==> src/rtl/lane_player_controller.sv <==
// Player lane controller for the lane-based shooter.
// Turns debounced left/right key levels into a lane index and pixel
// coordinates. Key presses are latched between frame ticks, an optional
// hold-to-repeat moves the player while a key stays down, and pressing
// both keys locks movement until both are released.
//
// state  | meaning
// IDLE   | no key held; apply a latched request on the next tick
// HOLD_L | left key held after a move; counts ticks for auto-repeat
// HOLD_R | right key held after a move; counts ticks for auto-repeat
// LOCK   | both keys involved; no moves until both keys are low
module lane_player_controller #(
    parameter int NUM_LANES    = 4,
    parameter int LANE_W       = 2,
    parameter int X_W          = 8,
    parameter int Y_W          = 7,
    parameter int X_BASE       = 14,
    parameter int X_PITCH      = 40,
    parameter int Y_POS        = 99,
    parameter int WRAP         = 0,
    parameter int REPEAT_DELAY = 30,
    parameter int REPEAT_RATE  = 8,
    parameter int CNT_W        = 6
) (
    input  logic              clk,
    input  logic              resetn,
    input  logic              tick,
    input  logic              key_left,
    input  logic              key_right,
    input  logic              repeat_en,
    output logic [LANE_W-1:0] lane,
    output logic [X_W-1:0]    x_current,
    output logic [Y_W-1:0]    y_current,
    output logic              moved,
    output logic              blocked,
    output logic              at_left,
    output logic              at_right
);

    typedef enum logic [1:0] {IDLE, HOLD_L, HOLD_R, LOCK} state_t;
    typedef enum logic [1:0] {REQ_NONE, REQ_LEFT, REQ_RIGHT} req_t;

    localparam logic [LANE_W-1:0] LAST     = LANE_W'(NUM_LANES - 1);
    localparam logic [CNT_W-1:0]  DELAY_TC = CNT_W'(REPEAT_DELAY);
    localparam logic [CNT_W-1:0]  RATE_TC  = CNT_W'(REPEAT_RATE);
    localparam logic [X_W-1:0]    BASE_C   = X_W'(X_BASE);
    localparam logic [X_W-1:0]    PITCH_C  = X_W'(X_PITCH);

    state_t            state;
    req_t              req;
    logic [CNT_W-1:0]  hold_cnt;
    logic              first_done;
    logic              left_q;
    logic              right_q;

    logic              rise_l;
    logic              rise_r;
    logic              lock_rise;
    logic              held;
    logic              other;
    logic [CNT_W-1:0]  cnt_inc;
    logic              rep_hit;
    logic              apply;
    logic              dir_left;
    logic              at_edge;
    logic [LANE_W-1:0] next_lane;
    logic              next_moved;
    logic              next_blocked;

    assign rise_l    = key_left & ~left_q;
    assign rise_r    = key_right & ~right_q;
    assign lock_rise = (rise_l & key_right) | (rise_r & key_left);
    assign held      = (state == HOLD_L) ? key_left : key_right;
    assign other     = (state == HOLD_L) ? key_right : key_left;
    assign cnt_inc   = hold_cnt + 1'b1;
    // first repeat waits the long delay, later repeats use the rate
    assign rep_hit   = tick & repeat_en & (cnt_inc == (first_done ? RATE_TC : DELAY_TC));

    assign y_current = Y_W'(Y_POS);
    assign at_left   = (lane == '0);
    assign at_right  = (lane == LAST);

    // decide whether this cycle applies a move and in which direction
    always_comb begin
        apply    = 1'b0;
        dir_left = 1'b0;
        case (state)
            IDLE: begin
                if (!lock_rise && tick && req != REQ_NONE) begin
                    apply    = 1'b1;
                    dir_left = (req == REQ_LEFT);
                end
            end
            HOLD_L: begin
                if (held && !other && rep_hit) begin
                    apply    = 1'b1;
                    dir_left = 1'b1;
                end
            end
            HOLD_R: begin
                if (held && !other && rep_hit) begin
                    apply = 1'b1;
                end
            end
            default: ;
        endcase
    end

    // resolve a move against the edge lanes (wrap or block)
    always_comb begin
        at_edge      = dir_left ? (lane == '0) : (lane == LAST);
        next_lane    = lane;
        next_moved   = 1'b0;
        next_blocked = 1'b0;
        if (apply) begin
            if (!at_edge) begin
                next_lane  = dir_left ? (lane - 1'b1) : (lane + 1'b1);
                next_moved = 1'b1;
            end else if (WRAP != 0) begin
                next_lane  = dir_left ? LAST : '0;
                next_moved = 1'b1;
            end else begin
                next_blocked = 1'b1;
            end
        end
    end

    // state machine, request latch and registered outputs
    always_ff @(posedge clk) begin
        if (!resetn) begin
            state      <= IDLE;
            req        <= REQ_NONE;
            hold_cnt   <= '0;
            first_done <= 1'b0;
            left_q     <= 1'b1;   // a key held through reset needs a release first
            right_q    <= 1'b1;
            lane       <= '0;
            x_current  <= BASE_C;
            moved      <= 1'b0;
            blocked    <= 1'b0;
        end else begin
            left_q    <= key_left;
            right_q   <= key_right;
            lane      <= next_lane;
            x_current <= BASE_C + X_W'(next_lane) * PITCH_C;
            moved     <= next_moved;
            blocked   <= next_blocked;

            // a fresh press always wins over clearing the consumed request
            if (state == LOCK || lock_rise)
                req <= REQ_NONE;
            else if (rise_l)
                req <= REQ_LEFT;
            else if (rise_r)
                req <= REQ_RIGHT;
            else if (state == IDLE && apply)
                req <= REQ_NONE;

            case (state)
                IDLE: begin
                    if (lock_rise) begin
                        state <= LOCK;
                    end else if (apply) begin
                        state      <= dir_left ? HOLD_L : HOLD_R;
                        hold_cnt   <= '0;
                        first_done <= 1'b0;
                    end
                end
                HOLD_L, HOLD_R: begin
                    if (!held) begin
                        state    <= IDLE;
                        hold_cnt <= '0;
                    end else if (other) begin
                        state    <= LOCK;
                        hold_cnt <= '0;
                    end else if (!repeat_en) begin
                        hold_cnt <= '0;
                    end else if (tick) begin
                        if (rep_hit) begin
                            hold_cnt   <= '0;
                            first_done <= 1'b1;
                        end else begin
                            hold_cnt <= cnt_inc;
                        end
                    end
                end
                default: begin
                    if (!key_left && !key_right)
                        state <= IDLE;
                end
            endcase
        end
    end

endmodule

==> config.mk <==
export PLATFORM = ihp-sg13g2
export DESIGN_NAME = lane_player_controller
export DESIGN_NICKNAME = d
export VERILOG_FILES = /design/src/rtl/lane_player_controller.sv
export SDC_FILE = /design/constraint.sdc
export NUM_CORES = 1
export LEC_CHECK = 0
export BUFFER_PORTS_ARGS = -buffer_cell sg13g2_buf_2
export CAP_MARGIN = 40
export CORE_AREA = 18 18 103 106
export DETAILED_ROUTE_END_ITERATION = 16
export DIE_AREA = 0 0 121 124
export GPL_ROUTABILITY_DRIVEN = 0
export GPL_TIMING_DRIVEN = 0
export MAX_ROUTING_LAYER = Metal4
export SLEW_MARGIN = 20
export SYNTH_ARGS = -nofsm -noshare
export SYNTH_HDL_FRONTEND = slang
export SYNTH_SLANG_ARGS = --single-unit
export TNS_END_PERCENT = 5
==> constraint.sdc <==
create_clock -name clk -period 2.9 [get_ports clk]
set_input_delay 0.58 -clock clk [delete_from_list [all_inputs] [get_ports clk]]
set_output_delay 0.58 -clock clk [all_outputs]
set_load 0.005 [all_outputs]
Word level (Yosys, flattened, before mapping)
Cells that the tools add are included.
{ "word_totals": {"regBits": 25, "output_inout_bits": 21} }
{ "op_classes": {"addsub": 4, "multipliers": 1, "n_eq_ne": 16, "n_mux": 40, "n_bitwise": 10, "reduce_logical": 25} }
{ "op_table": {"columns": ["op", "n"], "rows": [
  ["6-bit 2-to-1 mux", 7],
  ["2-bit 2-to-1 mux", 11],
  ["1-bit 2-to-1 mux", 16],
  ["6-bit one-hot mux with 2 select lines", 1],
  ["4-bit by 8-bit adder with 8-bit output (first input constant)", 1],
  ["2-bit by 1-bit != test with 1-bit output (second input constant)", 4],
  ["8-bit AND reduction", 1],
  ["6-bit by 1-bit adder with 6-bit output (second input constant)", 1],
  ["1-bit AND", 6],
  ["2-bit == test (second input constant)", 3],
  ["6-bit by 5-bit == test with 1-bit output", 1],
  ["1-bit logical AND", 6],
  ["2-bit != test (second input constant)", 3],
  ["1-bit one-hot mux with 2 select lines", 3],
  ["2-bit nonzero test", 3],
  ["3-bit nonzero test", 2],
  ["2-bit by 3-bit multiplier with 5-bit output (second input constant)", 1],
  ["5-bit 2-to-1 mux", 1],
  ["5-bit by 4-bit != test with 1-bit output (second input constant)", 1],
  ["2-bit by 1-bit == test with 1-bit output (second input constant)", 2],
  ["1-bit zero test", 4],
  ["2-bit zero test", 2],
  ["2-bit one-hot mux with 2 select lines", 1],
  ["4-bit AND reduction", 1],
  ["other kinds (11)", 14]
]} }

Logic depth before layout (Yosys ltp)
Gate-level depths: netlist of run 1.
{ "depth": {"word_depth": 14, "mapped_depth": 8, "mapped_depth_nobuf": 7} }

Least setup slack after synthesis of run 1
Ideal clock, no wire load.
{ "synth_path": {"path_type": "input to register", "startpoint": "in key_left", "endpoint": "reg x_current[4]", "t_arrival_ns": 1.423, "required_ns": 2.778, "setup_slack_ns": 1.355, "path_stages": 8, "n_path_buf": 1, "cell_sequence": "and2_1 > a22oi_1 > nor3_1 > a21o_1 > buf_4 > mux2_1 > xnor2_1 > nor2_1"} }
{ "synth_via": {"elab_chain_cells": 13} }
{ "synth_lines": {"columns": ["item", "line_no", "rtl"], "rows": [
  ["from (decl)", "28", "input logic key_left,"],
  ["1-bit AND", "70", "assign rise_l = key_left & ~left_q;"],
  ["1-bit AND", "72", "assign lock_rise = (rise_l & key_right) | (rise_r & key_left);"],
  ["1-bit bitwise OR", "72", null],
  ["1-bit zero test", "89", "if (!lock_rise && tick && req != REQ_NONE) begin"],
  ["1-bit logical AND (2 in series)", "89", null],
  ["1-bit 2-to-1 mux", "89", null],
  ["1-bit one-hot mux with 2 select lines", "87", "case (state)"],
  ["2-bit 2-to-1 mux / 1-bit 2-to-1 mux (equally long branches)", "117, 111", null],
  ["2-bit 2-to-1 mux", "116", "if (!at_edge) begin"],
  ["2-bit 2-to-1 mux *", "115", "if (apply) begin"],
  ["2-bit by 3-bit multiplier with 5-bit output *", "145", "x_current <= BASE_C + X_W'(next_lane) * PITCH_C;"],
  ["4-bit by 8-bit adder with 8-bit output *", "145", null],
  ["to (signal assigned)", "145", null],
  ["to (decl)", "32", "output logic [X_W-1:0] x_current,"]
]} }
Mark *: on every way between the ends. The rest lies on a longest branch, timed or not.
A chain may end at the register's enable or synchronous reset.

Final worst setup path of run 1
{ "layout_path": {"startpoint": "in key_right", "endpoint": "reg x_current[5]"} }
{ "layout_via": {"elab_chain_cells": 13} }
{ "layout_lines": {"columns": ["item", "line_no", "rtl"], "rows": [
  ["from (decl)", "29", "input logic key_right,"],
  ["1-bit AND", "71", "assign rise_r = key_right & ~right_q;"],
  ["1-bit AND", "72", null],
  ["1-bit bitwise OR", "72", null],
  ["1-bit zero test", "89", null],
  ["1-bit logical AND (2 in series)", "89", null],
  ["1-bit 2-to-1 mux", "89", null],
  ["1-bit one-hot mux with 2 select lines", "87", null],
  ["2-bit 2-to-1 mux / 1-bit 2-to-1 mux (equally long branches)", "117, 111", null],
  ["2-bit 2-to-1 mux", "116", null],
  ["2-bit 2-to-1 mux *", "115", null],
  ["2-bit by 3-bit multiplier with 5-bit output *", "145", null],
  ["4-bit by 8-bit adder with 8-bit output *", "145", null]
]} }
Marked as above.

==> flow_summary.ini, run 1 <==
[detailed_routing]
drtAntennaViolNets = 0
via_count = 1170
drt_iter0_markers = 85
drt-pass1-iter-count = 4
drc = 0
detail_route.vias_per_cell = 5.109
wirelength_um = 4073
wire_per_inst_um = 17.79

[clock_tree]
clkTransAtPathRegs_ps = 50
insertion_delay_ps = 190
cts_made_buffers = 5
cts_tree = built
cts_resized = 0
cts_setup_buffers = 0
cts_buffer_depth = 2
holdBufCountCts = 0
clkSinkCount = 22
cts_max_level = 2
cts-root-buf = buf_4

[setup_path]
crit_path_end_kind = register
slowest_delay_ps = 160
worstPathRequired_ps = 2970
cp_cell_sequence = buf_2 -> nor2_1 -> a22oi_1 -> nor3_1 -> a21o_1 -> buf_4 -> buf_1 -> nor2b_1 -> a22oi_1 -> nor2_1
critPathLaunchType = input port
worstSetupPathType = input port to register
r2r_start = hold_cnt[0]$_SDFFE_PN0P_
reg2reg_slack_ps = 1490
crit_fanout = 8
ff2ff_path_depth = 9
r2r_end = x_current[5]$_SDFF_PN0_
arrival_ps = 1690
cp_slowest_cell = a22oi_1

[logic_synthesis]
syn_area_per_cell_sq_um = 14.26
syn_inst = 171
ys_seq_area_frac = 0.4420
ys_types = 28
synth_area_sq_um = 2439
ys_ff_latch = 22
ys.flop_type = dfrbpq_1
ys_warn_count = 1

[sta]
finalSetupTns_ps = 0
holdWs_ps = 353.6
fin_crit_ps = 1621
setup_violations = 0
tightest_slew_ps = 320.6
drv_fanout = 0
max_freq_mhz = 616.8
drv_slew = 0
hold_viol_final = 0
max-slew-margin-rel = 0.8721
rsz0062_at_grt = no
skew_ps = 4.326
finalCritPeriodShare = 0.5590

[global_routing]
grt_first_pass_wirelength_um = 6753
antenna_found_initial = 0
grt_max_degree = 9
first_global_vias = 1173
gr-total-overflow = 0
grt.total_usage = 0.05488

[min_path]
hold_class = register to register
hold_path_end = first_done$_SDFFE_PN0P_
worstHoldStart = first_done$_SDFFE_PN0P_
hold_depth = 2

[final_layout]
final_core_util = 0.3977
antenna_cells = 0
nets = 235
layout_common_cells = tiehi (28), nor2_1 (24), dfrbpq_1 (22), buf_2 (18), buf_1 (17)
drive_gt1_frac = 0.1092
synthToLayoutAreaGrowth_pct = 19.79
layout_commonest_cell = tiehi
fillers = 491
finalInstanceArea_sq_um = 2921

[floorplan]
initial_utilization = 0.3320
die_h_um = 124
dieArea_sq_um = 15000
io_pins = 27
design.core.area_sq_um = 7345
rows = 23
die_x_um = 121
nWellTaps = 0

[pwr]
cellPowerDensity_nw_per_um2 = 250.1
p_leak_nw = 281.4
ir_drop_uv = 2691

[placement]
io_buffers = 16
dp_hpwl_um = 3246
post_dp_cell_area_sq_um = 2838

[flow_run]
max-cap-violations = 0

[run_status]
status = completed
worst max path at each step:
stage,slack (ps),from,endpoint
2_1_floorplan,1350,key_left,x_current[4]$_SDFF_PN0_
3_3_place_gp,1140,key_left,hold_cnt[5]$_SDFFE_PN0P_
3_5_place_dp,1080,key_right,x_current[5]$_SDFF_PN0_
4_1_cts,1280,key_right,x_current[5]$_SDFF_PN0_
5_1_grt,1170,key_right,x_current[5]$_SDFF_PN0_
6_report,1280,key_right,x_current[5]$_SDFF_PN0_
synthesized netlist by cell type (2+ instances only):
| cell type | count | area [sq um] |
|---|---|---|
| mux2_1 | 3 | 54.43 |
| nand4_1 | 4 | 43.55 |
| and3_1 | 4 | 50.80 |
| nand3_1 | 8 | 72.58 |
| buf_1 | 12 | 87.09 |
| nor2b_1 | 6 | 54.43 |
| dfrbpq_1 | 22 | 1078 |
| nand2_1 | 15 | 108.9 |
| or2_1 | 4 | 36.29 |
| xnor2_1 | 3 | 43.55 |
| a21oi_1 | 8 | 72.58 |
| a21o_1 | 5 | 63.50 |
| nor3_1 | 4 | 36.29 |
| nand2b_1 | 5 | 45.36 |
| o21ai_1 | 10 | 90.72 |
| and2_1 | 11 | 99.79 |
| a22oi_1 | 7 | 75.94 |
| nor2_1 | 24 | 174.2 |
| buf_2 | 2 | 18.14 |
| inv_1 | 6 | 32.66 |
kinds of logic after synthesis:
| logic type | synth area share |
|---|---|
| and+or+nand+nor | 0.3073 |
| DFF | 0.4420 |
| AOI/OAI and AO/OA | 0.1361 |
| other | 0.005953 |
| buffers and inverters | 0.06251 |
| muxes | 0.02232 |
| xor gates and xnor gates | 0.02381 |
per-layer routing:
metal | GRT usage | wire length [um] | vias to the layer above
Metal1 | - | - | 668
Metal2 | 0.1017 | 2281 | 494
Metal3 | 0.06129 | 1764 | 8
Metal4 | 0 | 26 | 0
Metal5 | - | 0 | -
sequential cells by signal (all words and copies together), names as in the netlist:
name and count:
hold_cnt 6, lane 2, moved 1, left_q 1
blocked 1, state 2, right_q 1, req 2
first_done 1, x_current 5
stage by stage:
stage | std cells | power, W | worst slack (ps)
floorplan | 201 | 0.0005631 | 1355
global placement | 217 | 0.0005973 | 1136
detailed placement | 222 | 0.0005992 | 1082
CTS | 229 | 0.0007351 | 1279
global route | 229 | 0.0007705 | 1168
finish | 229 | 0.0007306 | 1279
worst max-delay path: cells and delay by family:
| kind | cells | cell delay, ps |
|---|---|---|
| AOI/OAI and AO/OA | 3 | 380 |
| buffers and inverters | 3 | 320 |
| and+or+nand+nor | 4 | 410 |
layout make-up:
cell class | instances | area (sq um) | share of cell area
repair buffers | 21 | 181.4 | 0.06211
inverters | 6 | 32.66 | 0.01118
clock buffers | 5 | 72.58 | 0.02484
clock inverters | 2 | 10.89 | 0.003727
tie cells | 32 | 232.2 | 0.07950
multi-input cells | 126 | 1194 | 0.4087
plain buffers | 15 | 119.8 | 0.04099
flip-flops and latches | 22 | 1078 | 0.3689
power by group:
group	total [W]	internal [W]	switching, W
Combinational	0.000147	0.0000607	0.0000862
Sequential	0.000448	0.000434	0.0000143
Clock	0.000136	0.0000657	0.0000698
Total	0.000731	0.000560	0.000170
No activity file was read; power rests on OpenSTA's default activity.
==> inputs of run 2 (changes only) <==
- clock period: 2.9 -> 1.4 ns (I/O delays scaled with it)
==> run 2 against run 1 <==
Sequential share of layout area is 1.2 points lower. First-iteration DRC count is 8.2% lower. Cell count is 4.8% higher. Clock power increased by 110%. Clock skew about the same. Wire length grew 3.7%. Sequential power grew 110%. Critical path depth decreased by 2. Combinational power grew to 2.6 times the previous value. Die area unchanged. Cell area increased by 4.5%. Core utilization rose by 1.8 points. Critical endpoint is now hold_cnt[5]$_SDFFE_PN0P_.
==> flow_summary.ini, run 2 (synthesis results as in run 1) <==
[sta]
rsz0062_at_grt = yes
drv_slew = 0
hold_viol_final = 0
finalSetupTns_ps = 0
drv_fanout = 0
skew_ps = 4.609
fin_crit_ps = 1340
max_freq_mhz = 746.4
max-slew-margin-rel = 0.9059
setup_violations = 0
finalCritPeriodShare = 0.9569
tightest_slew_ps = 236.0

[final_layout]
synthToLayoutAreaGrowth_pct = 25.22
antenna_cells = 0
reg_top3 = hold_cnt: 6 flops, x_current: 5 flops
largest_register_ffs = 6
regMostFlops = hold_cnt
layout_commonest_cell = tiehi
drive_gt1_frac = 0.1625
finalInstanceArea_sq_um = 3054
layout_common_cells = tiehi (28), buf_1 (25), nor2_1 (23), buf_2 (20), dfrbpq_1 (16)
register_area_sq_um = 1089
multi_input_area_sq_um = 1216
fillers = 488
nets = 246

[placement]
post_dp_cell_area_sq_um = 2838
dp_hpwl_um = 3246
io_buffers = 16

[pwr]
p_leak_nw = 275.3
power.total_w = 0.001594
ir_drop_uv = 6443
cellPowerDensity_nw_per_um2 = 522.1

[global_routing]
grt_first_pass_wirelength_um = 6811
first_global_vias = 1179
antenna_found_initial = 0
grt.total_usage = 0.05535
gr-total-overflow = 0
grt_max_degree = 9

[floorplan]
dieArea_sq_um = 15000
initial_utilization = 0.3320
design.core.area_sq_um = 7345
die_h_um = 124
die_x_um = 121
nWellTaps = 0
rows = 23
io_pins = 27

[detailed_routing]
dr_wl_metal3_um = 1794
drc = 0
detail_route.vias_per_cell = 5.067
wirelength_um = 4222
via_count = 1216
wl_metal2_um = 2389
wl_metal4_um = 37
drt-pass1-iter-count = 4
drt_iter0_markers = 78
drtAntennaViolNets = 0
wire_per_inst_um = 17.59

[setup_path]
arrival_ps = 1420
crit_fanout = 5
critPathLaunchType = register
crit_path_end_kind = register
ff2ff_path_depth = 8
worstPathRequired_ps = 1480
worstSetupPathType = register to register

[clock_tree]
cts_buffer_depth = 2
cts_made_buffers = 5
clkTransAtPathRegs_ps = 50
insertion_delay_ps = 190
cts_tree = built
holdBufCountCts = 0
cts-root-buf = buf_4
clkSinkCount = 22
cts_max_level = 2

[min_path]
hold_depth = 2
hold_class = input port to register

[flow_run]
max-cap-violations = 0

[run_status]
status = completed
## run 2: changes by cell type in the layout (fill, tap and decap cells not counted), moves of 2 or more
cell	previous run	this run
buf_1	17	25
dfrbpq_1	22	16
buf_2	18	20
dfrbpq_2	0	6
## run 2: through the flow
step / utilization / setup WS, ps / hold slack, ps / std cells
after global placement: 0.3814 / -64.40 / 330.2 / 217
final: 0.4158 / 60.31 / 279.0 / 240
after floorplan: - / 154.8 / 303.7 / 201
after global routing: 0.4158 / -32.08 / 280.6 / 240
after CTS: 0.4009 / 40.37 / 274.2 / 232
after detailed placement: 0.3864 / -118.2 / 328.0 / 222
## run 2: layout make-up
cell class                 count  share of cell area
sequential                    22              0.3565
multi-input combinational    126              0.3981
inverter                       6             0.01070
clock buffer                   5             0.02377
buffer                        15             0.03922
timing repair buffer          32             0.09210
tie                           32             0.07605
clock inverter                 2            0.003565
## run 2: routing by layer
layer / vias to the layer above / track usage / share of wire
Metal3: 9 / 0.06129 / 0.42
Metal5: - / - / 0
Metal4: 0 / 0 / 0.0088
Metal1: 691 / - / -
Metal2: 516 / 0.1032 / 0.57
## run 2: critical path, stage by stage (launching register included)
cell      delay, ps
dfrbpq_2        210
and2_1           90
a22oi_1         200
buf_1           130
nor2b_2          40
a221oi_1        230
nand2_1         130
o21ai_1         110
and2_1          100
## run 2: where the power goes
group          internal [W]  switching, W  total [W]
Sequential         0.000904     0.0000269   0.000931
Clock              0.000136      0.000143   0.000279
Combinational      0.000179      0.000205   0.000384
## run 2: path summary, 6_finish.rpt
kind	from	end	slack (ps)
max reg2reg	state[0]$_SDFFE_PN0P_	hold_cnt[5]$_SDFFE_PN0P_	60
min	key_left	left_q$_SDFF_PN1_	280
min reg2reg	first_done$_SDFFE_PN0P_	first_done$_SDFFE_PN0P_	350
max	state[0]$_SDFFE_PN0P_	hold_cnt[5]$_SDFFE_PN0P_	60
## run 2: timing repair
item	CTS	global route
setup buffers	3	8
endpoints found under the setup margin	3	15
pin swaps	1	8
gates resized for setup	1	11
==> inputs of run 3 (changes only) <==
- clock period: 1.4 -> 1.38 ns (I/O delays scaled with it)
==> run 3 against run 2 <==
Wire length up 0.36%. Maximum frequency is 0.27% higher. Worst setup slack worse by 16 ps. Via count barely moved. Flip-flop and latch count unchanged. Largest cell class unchanged.
==> flow_summary.ini, run 3 (synthesis results as in run 1) <==
[sta]
tightest_slew_ps = 237.0
hold_viol_final = 0
rsz0062_at_grt = yes
max-slew-margin-rel = 0.9055
fin_ws_ps = 43.99
skew_ps = 4.419
holdWs_ps = 275.3
drv_fanout = 0
fin_crit_ps = 1336
max_freq_mhz = 748.5
finalCritPeriodShare = 0.9681
drv_slew = 0
setup_violations = 0

[final_layout]
layout_common_cells = tiehi (28), buf_1 (25), nor2_1 (23), buf_2 (20)
layout_commonest_cell = tiehi
multi_input_area_sq_um = 1221
synthToLayoutAreaGrowth_pct = 25.52
finalInstanceArea_sq_um = 3061
nets = 246
largest_register_ffs = 6
fillers = 488
fin_cells = 240
reg_top3 = hold_cnt: 6 flops, x_current: 5 flops
register_area_sq_um = 1090
regMostFlops = hold_cnt
antenna_cells = 0
drive_gt1_frac = 0.1750

[pwr]
power.total_w = 0.001620
ir_drop_uv = 6625
p_leak_nw = 275.1
cellPowerDensity_nw_per_um2 = 529.2

[global_routing]
grt.total_usage = 0.05535
grt_max_degree = 9
gr-total-overflow = 0
grt_first_pass_wirelength_um = 6811
antenna_found_initial = 0
first_global_vias = 1179

[detailed_routing]
drtAntennaViolNets = 0
drt_iter0_markers = 64
wirelength_um = 4237
via_count = 1215
wire_per_inst_um = 17.65
drc = 0
detail_route.vias_per_cell = 5.063
drt-pass1-iter-count = 4

[clock_tree]
clkTransAtPathRegs_ps = 50
clkSinkCount = 22
cts_tree = built
cts_buffer_depth = 2
cts_max_level = 2
cts-root-buf = buf_4
cts_made_buffers = 5
holdBufCountCts = 0
insertion_delay_ps = 190

[floorplan]
io_pins = 27
design.core.area_sq_um = 7345
die_h_um = 124
dieArea_sq_um = 15000
die_x_um = 121
nWellTaps = 0
initial_utilization = 0.3320
rows = 23

[setup_path]
critPathLaunchType = register
crit_path_end_kind = register
worstPathRequired_ps = 1460
arrival_ps = 1420
worstSetupPathType = register to register
crit_fanout = 5

[placement]
post_dp_cell_area_sq_um = 2838
io_buffers = 16
dp_hpwl_um = 3246
pre_cts_ws_ps = -134.2
dp.cells = 222

[run_status]
status = completed

[min_path]
hold_class = input port to register

[flow_run]
max-cap-violations = 0
==> run 3: changes by cell type in the layout (fill, tap and decap cells not counted) <==
cell and change:
dfrbpq_1 -1, and2_1 -1, and2_2 +1, nor2b_2 +1, nor2b_1 -1, dfrbpq_2 +1
==> run 3: path summary, 6_finish.rpt <==
path / startpoint / end / slack, ps / cells past startpoint
worst min register to register: hold_cnt[1]$_SDFFE_PN0P_ / hold_cnt[1]$_SDFFE_PN0P_ / 340 / 2
worst min-delay path: key_left / left_q$_SDFF_PN1_ / 280 / 2
worst max-delay path: state[0]$_SDFFE_PN0P_ / hold_cnt[5]$_SDFFE_PN0P_ / 40 / 8
worst max register to register: state[0]$_SDFFE_PN0P_ / hold_cnt[5]$_SDFFE_PN0P_ / 40 / 8
==> run 3: layer usage <==
| metal | vias to the layer above | wire (um) | track usage |
|---|---|---|---|
| Metal1 | 692 | - | - |
| Metal2 | 514 | 2413 | 0.1032 |
| Metal3 | 9 | 1781 | 0.06129 |
| Metal4 | 0 | 42 | 0 |
| Metal5 | - | 0 | - |
==> run 3: worst max-delay path, cell delays in order (launching register included) <==
cell,delay (ps)
dfrbpq_2,210
and2_1,90
a22oi_1,200
buf_1,130
nor2b_2,40
a221oi_1,220
nand2_1,130
o21ai_1,110
and2_1,100
==> run 3: where the power goes <==
group / internal, W / switching, W / total, W
Combinational: 0.000183 / 0.000208 / 0.000392
Clock: 0.000138 / 0.000145 / 0.000283
Sequential: 0.000917 / 0.0000275 / 0.000945
==> run 3: repair_timing <==
item / CTS / global route
pin swaps: 1 / 9
setup buffers: 3 / 8
setup endpoints to repair: 4 / 15
cloned: 0 / 0
gates resized for setup: 1 / 14
==> run 3: final cells by class <==
type,count,area share
buffer,15,0.03912
clock buffer,5,0.02371
timing repair buffer,32,0.09188
inverter,6,0.01067
sequential,22,0.3563
clock inverter,2,0.003557
tie,32,0.07587
multi-input combinational,126,0.3989
==> run 3: per-stage QoR <==
stage	util	setup TNS, ps
2_1_floorplan	-	0
3_3_place_gp	0.3814	-436.6
3_5_place_dp	0.3864	-924.1
4_1_cts	0.4009	0
5_1_grt	0.4167	-190.9
6_report	0.4167	0
